[src/rtl/fifo_arb_pkg.sv]
// fifo_arb_pkg: shared state enum, width helpers and parameter limits for fifo_wr_arbiter.
package fifo_arb_pkg;
    typedef enum logic {IDLE, GRANT} state_e;
    localparam int NUM_REQ_MIN = 2;
    localparam int NUM_REQ_MAX = 8;
    localparam int MAX_BURST_MIN = 1;
    localparam int MAX_BURST_MAX = 16;
    function automatic int idw(input int n);
        return (n > 1) ? $clog2(n) : 1;
    endfunction
    function automatic int cntw(input int mb);
        return $clog2(mb + 1);
    endfunction
endpackage

[src/rtl/fifo_wr_arbiter_rr_pick.sv]
// rr_pick: combinational round-robin picker, first request searching upward from last_i+1 with wrap.
module rr_pick import fifo_arb_pkg::*; #(
    parameter int N = 4,
    parameter int W = idw(N)
) (
    input  logic [N-1:0] req_i,
    input  logic [W-1:0] last_i,
    output logic         any_o,
    output logic [W-1:0] idx_o
);
    logic [W-1:0] j;
    assign any_o = |req_i;
    // Scanning from the farthest candidate down lets the nearest one win.
    always_comb begin
        idx_o = last_i;
        j = '0;
        for (int k = N; k >= 1; k--) begin
            j = W'((int'(last_i) + k) % N);
            if (req_i[j]) idx_o = j;
        end
    end
endmodule

[src/rtl/fifo_wr_arbiter.sv]
// fifo_wr_arbiter: round-robin burst arbiter for the FIFO write port; FIFO_ARB_TAG_EN prepends gnt_id to wdata.
module fifo_wr_arbiter import fifo_arb_pkg::*; #(
    parameter int NUM_REQ = 4,
    parameter int datawidth = 8,
    parameter int MAX_BURST = 4,
    parameter int IDW = idw(NUM_REQ)
) (
    input  logic                           wclk,
    input  logic                           wrst_n,
    input  logic [NUM_REQ-1:0]             req_valid,
    input  logic [NUM_REQ-1:0]             req_last,
    input  logic [NUM_REQ*datawidth-1:0]   req_data,
    output logic [NUM_REQ-1:0]             req_ready,
    input  logic                           wfull,
`ifdef FIFO_ARB_TAG_EN
    output logic [datawidth+IDW-1:0]       wdata,
`else
    output logic [datawidth-1:0]           wdata,
`endif
    output logic                           winc,
    output logic [IDW-1:0]                 gnt_id,
    output logic                           busy
);
    localparam int CW = cntw(MAX_BURST);
    state_e           state_q;
    logic [IDW-1:0]   gnt_q, last_q, pick;
    logic [CW-1:0]    cnt_q, cnt_d;
    logic             any, gv, done;
    logic [datawidth-1:0] data;

    rr_pick #(.N(NUM_REQ), .W(IDW)) u_pick (
        .req_i (req_valid),
        .last_i(last_q),
        .any_o (any),
        .idx_o (pick)
    );

    assign busy      = state_q == GRANT;
    assign gv        = req_valid[gnt_q];
    assign winc      = busy & gv & !wfull;
    assign req_ready = (busy & !wfull) ? NUM_REQ'(1) << gnt_q : '0;
    assign cnt_d     = cnt_q + CW'(1);
    assign done      = req_last[gnt_q] | (cnt_q == CW'(MAX_BURST - 1));
    assign data      = req_data[gnt_q*datawidth +: datawidth];
    assign gnt_id    = gnt_q;
`ifdef FIFO_ARB_TAG_EN
    assign wdata     = {gnt_q, data};
`else
    assign wdata     = data;
`endif

    // A full FIFO stalls in place; only a dropped valid releases without a beat.
    always_ff @(posedge wclk) begin
        if (!wrst_n) begin
            state_q <= IDLE;
            cnt_q   <= '0;
            gnt_q   <= '0;
            last_q  <= IDW'(NUM_REQ - 1);
        end else if (state_q == IDLE) begin
            if (any) begin
                state_q <= GRANT;
                gnt_q   <= pick;
                last_q  <= pick;
                cnt_q   <= '0;
            end
        end else if (!gv) begin
            state_q <= IDLE;
        end else if (!wfull) begin
            state_q <= done ? IDLE : GRANT;
            cnt_q   <= done ? '0 : cnt_d;
        end
    end
endmodule

[config.mk]
export PLATFORM = asap7
export DESIGN_NAME = fifo_wr_arbiter
export DESIGN_NICKNAME = d
export VERILOG_FILES = /design/src/rtl/fifo_arb_pkg.sv /design/src/rtl/fifo_wr_arbiter_rr_pick.sv /design/src/rtl/fifo_wr_arbiter.sv
export SDC_FILE = /design/constraint.sdc
export NUM_CORES = 1
export LEC_CHECK = 0
export BUFFER_PORTS_ARGS = -buffer_cell BUFx2_ASAP7_75t_R
export CAP_MARGIN = 20
export CORE_UTILIZATION = 45
export CORNER = BC
export DETAILED_ROUTE_END_ITERATION = 16
export GPL_TIMING_DRIVEN = 0
export PLACE_DENSITY_LB_ADDON = 0.08
export SLEW_MARGIN = 20
export SYNTH_ARGS = -nofsm -noshare
export SYNTH_HDL_FRONTEND = slang
export SYNTH_SLANG_ARGS = --single-unit
export TNS_END_PERCENT = 100
[constraint.sdc]
# times in ps, capacitances in fF
create_clock -name wclk -period 290 [get_ports wclk]
set_clock_uncertainty 20 [all_clocks]
set_input_delay 87 -clock wclk [delete_from_list [all_inputs] [get_ports wclk]]
set_output_delay 87 -clock wclk [all_outputs]
set_load 1 [all_outputs]
==> results of run 1 <==
state kept, by name (all words and copies together) (netlist names):
register and count:
busy 1, cnt_q 3, gnt_id 2, last_q 2
critical path, stage by stage:
cell     delay, ps
BUFx6f          11
NAND2x1          5
OA211x2         28
OR4x1           28
INVx1            8
BUFx3           12
timing repair:
| item | CTS | global route |
|---|---|---|
| gates resized for setup | 15 | 4 |
| setup buffers | 4 | 4 |
| setup endpoints to repair | 9 | 8 |
| pin swaps | 3 | 3 |
final timing paths:
| kind | startpoint | slack [ps] | cells past startpoint | end |
|---|---|---|---|---|
| worst max-delay path | req_valid[2] | 2 | 6 | winc |
| worst min register to register | cnt_q[2] | 17 | 1 | cnt_q[2] |
| worst max register to register | gnt_id[0] | 75 | 9 | cnt_q[1] |
| worst min-delay path | cnt_q[2] | 17 | 1 | cnt_q[2] |
power breakdown:
part	switching (mW)	internal [mW]
clock network	0.0133	0.0138
registers	0.00550	0.0513
logic	0.0846	0.122
area by class of cell:
class                   count  area [µm²]  share of cell area
multi-input cells         106        10.2               0.492
flip-flops and latches      8        2.33               0.112
well taps                  40        1.17              0.0562
plain buffers               8       0.962              0.0464
repair buffers             66        5.12               0.247
clock buffers               3       0.219              0.0105
inverters                  16       0.744              0.0358
cell usage in the layout (no fill, tap or decap), drive strengths merged:
cell type  synthesis  routed
BUF                9      77
AOI22              1       1
OR2               11      11
OR4                5       5
INV               16      16
OA211              6       6
NAND2              6       6
AO21              20      20
AOI211             1       1
AO32               1       1
OAI22              1       1
AND3              10      10
AND4               1       1
NOR2               3       3
DFFHQN             8       8
AO31               1       1
AND5               1       1
AND2              19      19
OAI21              2       2
OR3                3       3
OA21              14      14
metal layers:
layer / track usage / vias to the layer above
M2: 0.166 / 744
M3: 0.142 / 102
M7: 0 / -
M1: - / 615
M5: 0.0371 / 0
M6: 0 / 0
M4: 0.0200 / 32
logic make-up (layout without fill, tap and decap cells):
family,after synthesis,in the layout,share of synthesized area
and+or+nand+nor,59,59,0.374
DFF,8,8,0.165
buffers and inverters,25,93,0.112
AOI/OAI and AO/OA,47,47,0.349
==> reports/qor.yml, run 1 <==
status: "finished, final reports clean"
cts_max_level: 1
num_rows: 20
grt_max_degree: 12
ant_nets: 0
worst_pin_slew_ps: 43.8
final_util: 0.691
viasPerCell: 6.04
synth_common_cells: "AO21x1 (20), AND2x2 (19), INVx1 (16)"
setup_viol: 0
p_total_uw: 291
start_util: 0.470
dpl_cell_area_um2: 19.5
antenna_cells: 0
coreArea_um2: 30.0
final_area_um2: 20.7
grt_use_total: 0.0744
drt-m2-wl_um: 125
tns_ps: 0
drv_cap: 0
worstPathArrival_ps: 181
path_max_fanout: 6
die_w_um: 7.60
detailed_place_hpwl_um: 292
power_leakage_nw: 14.4
fmax_mhz: 3470
nFillCells: 195
avgSynthCellArea_um2: 0.102
pwr_density_cell_nw_per_um2: 14000
grt_overflow: 0
hold_buffers: 0
grt_setup_unrepaired: "true"
dr_wl_m4_um: 44
clkSinkCount: 8
wl_m3_um: 159
finalWeightedCongestion: 0.460
dr.pass1.iters: 2
layout_min_cycle_time_ps: 288
design.die.area_um2: 57.8
max_slew_margin: 0.863
hold_class: "reg -> reg"
clockBufferDepth: 2
required_ps: 183
synth_nets: 182
die_h_um: 7.60
drc: 0
holdWs_ps: 17.3
io_pins: 59
ys_warn_count: 1
yosysSeqAreaShare: 0.165
setup_slack_ps: 2.12
yosysMostFrequentCell: "AO21x1"
peakVddDrop_uv: 6260
clock_latency_ps: 27
endpoint_kind: "output port"
cts_root_buf: "BUFx2"
cts_tree: "built"
synth_top_area_share: 0.165
grt_pass1_vias: 1432
dp_slack_ps: -19.4
final_nets: 252
critical_path_class: "in -> out"
synthArstFlopShare: 0
wl_um: 358
layout.cells.non_filler: 247
top_layer: "M5"
drt-initial-drc-count: 14
wl_per_cell_um: 1.45
area_growth_pct: 47.0
final_max_slew_viol_count: 0
dpl.cell_count: 237
yosys.area.top_type: "DFFHQNx1"
synthTopCellsByArea: "DFFHQNx1 (17%), AO21x1 (12%), AND2x2 (12%)"
synth_cells: 139
path_clk_slew_ps: 11
synth-seq-cells: 8
cts_inserted_buffers: 3
finalCritPeriodShare: 0.993
syn_area_um2: 14.1
yosysUniqueCellTypes: 22
hold_viol: 0
port_buffers: 58
via_count: 1493
startpoint_type: "input pin"
synthFlopType: "DFFHQNx1"
grt_pass1_wl_um: 584
drive_above_1_share: 0.633
Note: power is estimated with default switching activity, not from simulation.
==> run 2: changes to the inputs <==
--- a/config.mk
+++ b/config.mk
@@ -7,11 +7,14 @@
 export LEC_CHECK = 0
 export BUFFER_PORTS_ARGS = -buffer_cell BUFx2_ASAP7_75t_R
 export CAP_MARGIN = 20
-export CORE_UTILIZATION = 45
+export CELL_PAD_IN_SITES_DETAIL_PLACEMENT = 1
+export CELL_PAD_IN_SITES_GLOBAL_PLACEMENT = 2
+export CORE_UTILIZATION = 25
 export CORNER = BC
 export DETAILED_ROUTE_END_ITERATION = 16
 export GPL_TIMING_DRIVEN = 0
 export PLACE_DENSITY_LB_ADDON = 0.08
+export SETUP_SLACK_MARGIN = 20.0
 export SLEW_MARGIN = 20
 export SYNTH_ARGS = -nofsm -noshare
 export SYNTH_HDL_FRONTEND = slang
==> run 2 against run 1 <==
Compared with the run above:
- wire length up 20%
- sequential power barely moved
- register-to-register slack better by 17 ps
- global-route usage decreased by 1.7 points
- clock-buffer cell count unchanged
- sequential cell count is the same
- critical path type unchanged
- critical endpoint unchanged
==> reports/qor.yml, run 2 (synthesis gave the netlist of run 1 again) <==
status: "finished, final reports clean"
worstPathArrival_ps: 179
worst_r2r_path_depth: 6
hold_class: "reg -> reg"
coreArea_um2: 54.3
cts_max_level: 1
required_ps: 183
min_from: "cnt_q[2]"
pwr_density_cell_nw_per_um2: 14300
num_rows: 27
holdPathStages: 1
grt_max_degree: 11
die_h_um: 9.51
drive_above_1_share: 0.645
antenna_cells: 0
endpoint_kind: "output port"
dpl_cell_area_um2: 19.9
rrSetupSlack_ps: 93
ant_nets: 0
viasPerCell: 5.63
clockBufferDepth: 2
grt_pass1_wl_um: 663
setup_viol: 0
setup_slack_ps: 4.00
dr_wl_m4_um: 30
fmax_mhz: 3500
cp_top_family: "simple AND/OR/NAND/NOR gates"
cts_inserted_buffers: 3
dr.pass1.iters: 4
grt_pass1_vias: 1542
wl_per_cell_um: 1.62
finalCritPeriodShare: 0.986
port_buffers: 58
cpMaxStageDelayCell: "OR4x1"
path_max_fanout: 5
worst_pin_slew_ps: 45.8
max_slew_margin: 0.857
start_util: 0.260
drc: 0
largest_register_ffs: 3
hold_viol: 0
cts_root_buf: "BUFx2"
mostFrequentLayoutCell: "BUFx2"
r2r-start: "gnt_id[1]"
final_max_slew_viol_count: 0
detailed_place_hpwl_um: 345
area_growth_pct: 60.9
dp_slack_ps: -19.2
worstSetupPathDepth: 6
io_pins: 59
grt_setup_unrepaired: "true"
clock_latency_ps: 28
startpoint_type: "input pin"
whs_endpoint: "cnt_q[2]"
grt_overflow: 0
grt_use_total: 0.0574
cts_tree: "built"
largest-register: "cnt_q"
drt-initial-drc-count: 36
final_nets: 256
path_cells: "BUFx12f -> NAND2x1 -> OA211x2 -> OR4x1 -> INVx1 -> BUFx3"
slowest_delay_ps: 29
critical_path_class: "in -> out"
design.die.area_um2: 90.5
drv_cap: 0
finalWeightedCongestion: 0.539
die_w_um: 9.51
r2r_end: "cnt_q[1]"
wl_um: 430
drt-m2-wl_um: 177
layout_min_cycle_time_ps: 286
clkSinkCount: 8
via_count: 1492
peakVddDrop_uv: 2320
wl_m3_um: 180
path_buf_inv: 3
power_leakage_nw: 16.5
mostFrequentLayoutCells: "BUFx2 (51), AO21x1 (20), BUFx3 (17), AND2x2 (16), OA21x2 (14)"
final_area_um2: 22.7
top_layer: "M5"
path_clk_slew_ps: 11
## run 2: metal layers
| metal | GRT usage | vias to the layer above |
|---|---|---|
| M1 | - | 623 |
| M2 | 0.124 | 751 |
| M3 | 0.103 | 84 |
| M4 | 0.0152 | 34 |
| M5 | 0.0417 | 0 |
| M6 | 0 | 0 |
| M7 | 0 | - |
## run 2: how the worst max path moves through the flow
stage / from / end
2_1_floorplan: req_valid[1] / winc
3_3_place_gp: req_valid[1] / winc
3_5_place_dp: req_valid[1] / winc
4_1_cts: gnt_id[0] / wdata[0]
5_1_grt: req_valid[2] / winc
6_report: req_valid[0] / winc
## run 2: area by class of cell
| cell class | count | area, µm² |
|---|---|---|
| timing repair buffer | 69 | 5.86 |
| tap | 54 | 1.57 |
| buffer | 9 | 1.52 |
| sequential | 8 | 2.33 |
| clock buffer | 3 | 0.219 |
| multi-input combinational | 106 | 10.4 |
| inverter | 16 | 0.758 |
| fill | 399 | 31.6 |
## run 2: where the power goes
part,internal (mW),switching [mW],total [mW]
Clock,0.0139,0.0142,0.0281
Sequential,0.0513,0.00563,0.0569
Combinational,0.148,0.0932,0.241
Total,0.213,0.113,0.326
## run 2: repair_timing
item                       in CTS  in global routing
hold buffers                    0                  0
setup endpoints to repair      14                 11
gates cloned                    1                  2
resized for setup              28                 18
pin swaps                       4                  5
setup buffers                   6                  2
## run 2: through the flow
step	utilization	power (mW)	cells	setup TNS (ps)	hold slack [ps]
after floorplan	-	0.203	139	0	15.8
after global placement	0.367	0.251	251	-18.7	16.9
after detailed placement	0.367	0.253	251	-19.2	17.3
after CTS	0.397	0.302	261	0	17.4
after global routing	0.418	0.338	265	0	18.8
final	0.418	0.326	265	0	17.3
## run 2: worst register-to-register path, stage delays in order (launching register included)
cell and delay, ps:
DFFHQNx1 47, INVx1 16, OA211x2 33, OR4x1 30, BUFx3 17, AND3x1 13
AOI211x1 10
==> run 3: changes to the inputs <==
--- a/config.mk
+++ b/config.mk
@@ -7,14 +7,13 @@
 export LEC_CHECK = 0
 export BUFFER_PORTS_ARGS = -buffer_cell BUFx2_ASAP7_75t_R
 export CAP_MARGIN = 20
-export CELL_PAD_IN_SITES_DETAIL_PLACEMENT = 1
-export CELL_PAD_IN_SITES_GLOBAL_PLACEMENT = 2
-export CORE_UTILIZATION = 25
+export CORE_UTILIZATION = 45
 export CORNER = BC
 export DETAILED_ROUTE_END_ITERATION = 16
 export GPL_TIMING_DRIVEN = 0
 export PLACE_DENSITY_LB_ADDON = 0.08
 export SETUP_SLACK_MARGIN = 20.0
+export SKIP_CTS_REPAIR_TIMING = 1
 export SLEW_MARGIN = 20
 export SYNTH_ARGS = -nofsm -noshare
 export SYNTH_HDL_FRONTEND = slang
==> run 3 against run 2 <==
Compared with the run above:
- sequential power hardly changed
- non-clock buffer count is 3 lower
- core utilization is 31 points higher
- wire length is 13% lower
- largest power group unchanged
- via count is 0.20% higher
- clock power is 2% lower
- combinational power is 4% lower
- hold slack better by 0.83 ps
- setup slack worse by 3.6 ps
- global-route usage is 1.8 points higher
- die area is 36% lower
- first-iteration DRC count is 47% lower
==> reports/qor.yml, run 3 (synthesis gave the netlist of run 1 again) <==
clock_latency_ps: 27
required_ps: 183
finalWeightedCongestion: 0.483
final_area_um2: 21.9
p_total_uw: 315
cts_inserted_buffers: 3
detailed_place_hpwl_um: 307
io_pins: 59
num_rows: 20
layout_min_cycle_time_ps: 290
path_max_fanout: 6
ant_nets: 0
hold_class: "reg -> reg"
viasPerCell: 6.03
mostFrequentLayoutCell: "BUFx2"
top_usage_layer: "M3"
grt_overflow: 0
wl_per_cell_um: 1.50
largest-register: "cnt_q"
peakVddDrop_uv: 7010
use_m2: 0.148
final_max_slew_viol_count: 0
clockBufferDepth: 2
max_slew_margin: 0.858
hold_viol: 0
grtUsagem3: 0.151
largest_register_ffs: 3
cts_max_level: 1
grt_setup_unrepaired: "true"
drc: 0
finalCritPeriodShare: 0.999
power_leakage_nw: 16.2
cts_root_buf: "BUFx2"
pwr_density_cell_nw_per_um2: 14400
die_w_um: 7.60
cts_tree: "built"
p_seq_frac: 0.180
antenna_cells: 0
grt_use_total: 0.0757
grt_max_degree: 11
mostFrequentLayoutCells: "BUFx2 (51), AO21x1 (20), BUFx3 (17), OA21x2 (14), INVx1 (13)"
final_nets: 253
drv_cap: 0
die_h_um: 7.60
port_buffers: 58
m4_usage: 0.0200
clkSinkCount: 8
coreArea_um2: 30.0
path_clk_slew_ps: 11
status: "finished, final reports clean"
area_growth_pct: 55.2
via_count: 1495
fmax_mhz: 3450
design.die.area_um2: 57.8
setup_viol: 0
comb_power_share: 0.733
worstPathArrival_ps: 183
intPower_uw: 205
worst_pin_slew_ps: 45.3
drive_above_1_share: 0.639
drt-initial-drc-count: 19
dr.pass1.iters: 2
endpoint_kind: "output port"
switching_power_uw: 110
dpl_cell_area_um2: 19.5
startpoint_type: "input pin"
grt_pass1_vias: 1483
switching_share: 0.350
grt_pass1_wl_um: 578
p_clk_frac: 0.087
start_util: 0.470
wl_um: 373
critical_path_class: "in -> out"
-- run 3: layout make-up --
cell class                      count  area [µm²]
Tap cell                           40        1.17
Inverter                           16       0.744
Clock buffer                        3       0.219
Buffer                              9        1.40
Sequential cell                     8        2.33
Fill cell                         179        8.14
Multi-Input combinational cell    106        10.7
Timing Repair Buffer               66        5.37
-- run 3: worst max-delay path, cell delays in order --
cell and delay, ps:
BUFx6f 11, NAND2x1 6, OA211x2 29, OR4x1 29
INVx1 8, BUFx3 12
-- run 3: path summary, 6_finish.rpt --
| check | from | end | slack, ps | cells after the start |
|---|---|---|---|---|
| worst max-delay path | req_valid[2] | winc | 0.4 | 6 |
| worst min-delay path | cnt_q[2] | cnt_q[2] | 18 | 1 |
| worst max register to register | gnt_id[0] | cnt_q[1] | 80 | 8 |
| worst min register to register | cnt_q[2] | cnt_q[2] | 18 | 1 |
-- run 3: power by group through the flow --
stage | clock network (mW) | registers [mW] | logic [mW]
CTS | 0.0277 | 0.0569 | 0.193
detailed placement | 0 | 0.0580 | 0.193
finish | 0.0274 | 0.0568 | 0.231
global route | 0.0293 | 0.0573 | 0.239
floorplan | 0 | 0.0574 | 0.145
global placement | 0 | 0.0581 | 0.189
-- run 3: through the flow --
stage | util | hold WS [ps] | worst slack, ps | std cells | TNS, ps
6_report | 0.729 | 18.1 | 0.364 | 248 | 0
2_1_floorplan | - | 15.8 | 20.5 | 139 | 0
3_5_place_dp | 0.650 | 17.9 | -16.3 | 237 | -16.3
4_1_cts | 0.657 | 18.7 | -16.5 | 240 | -142
3_3_place_gp | 0.650 | 17.1 | -16.1 | 237 | -16.1
5_1_grt | 0.729 | 19.6 | -1.93 | 248 | -2.21
-- run 3: per-layer routing --
metal / part of all wire / routed length [µm]
M7: 0 / 0
M6: 0 / 0
M5: 0.083 / 31
M4: 0.083 / 31
M3: 0.47 / 177
M2: 0.36 / 133
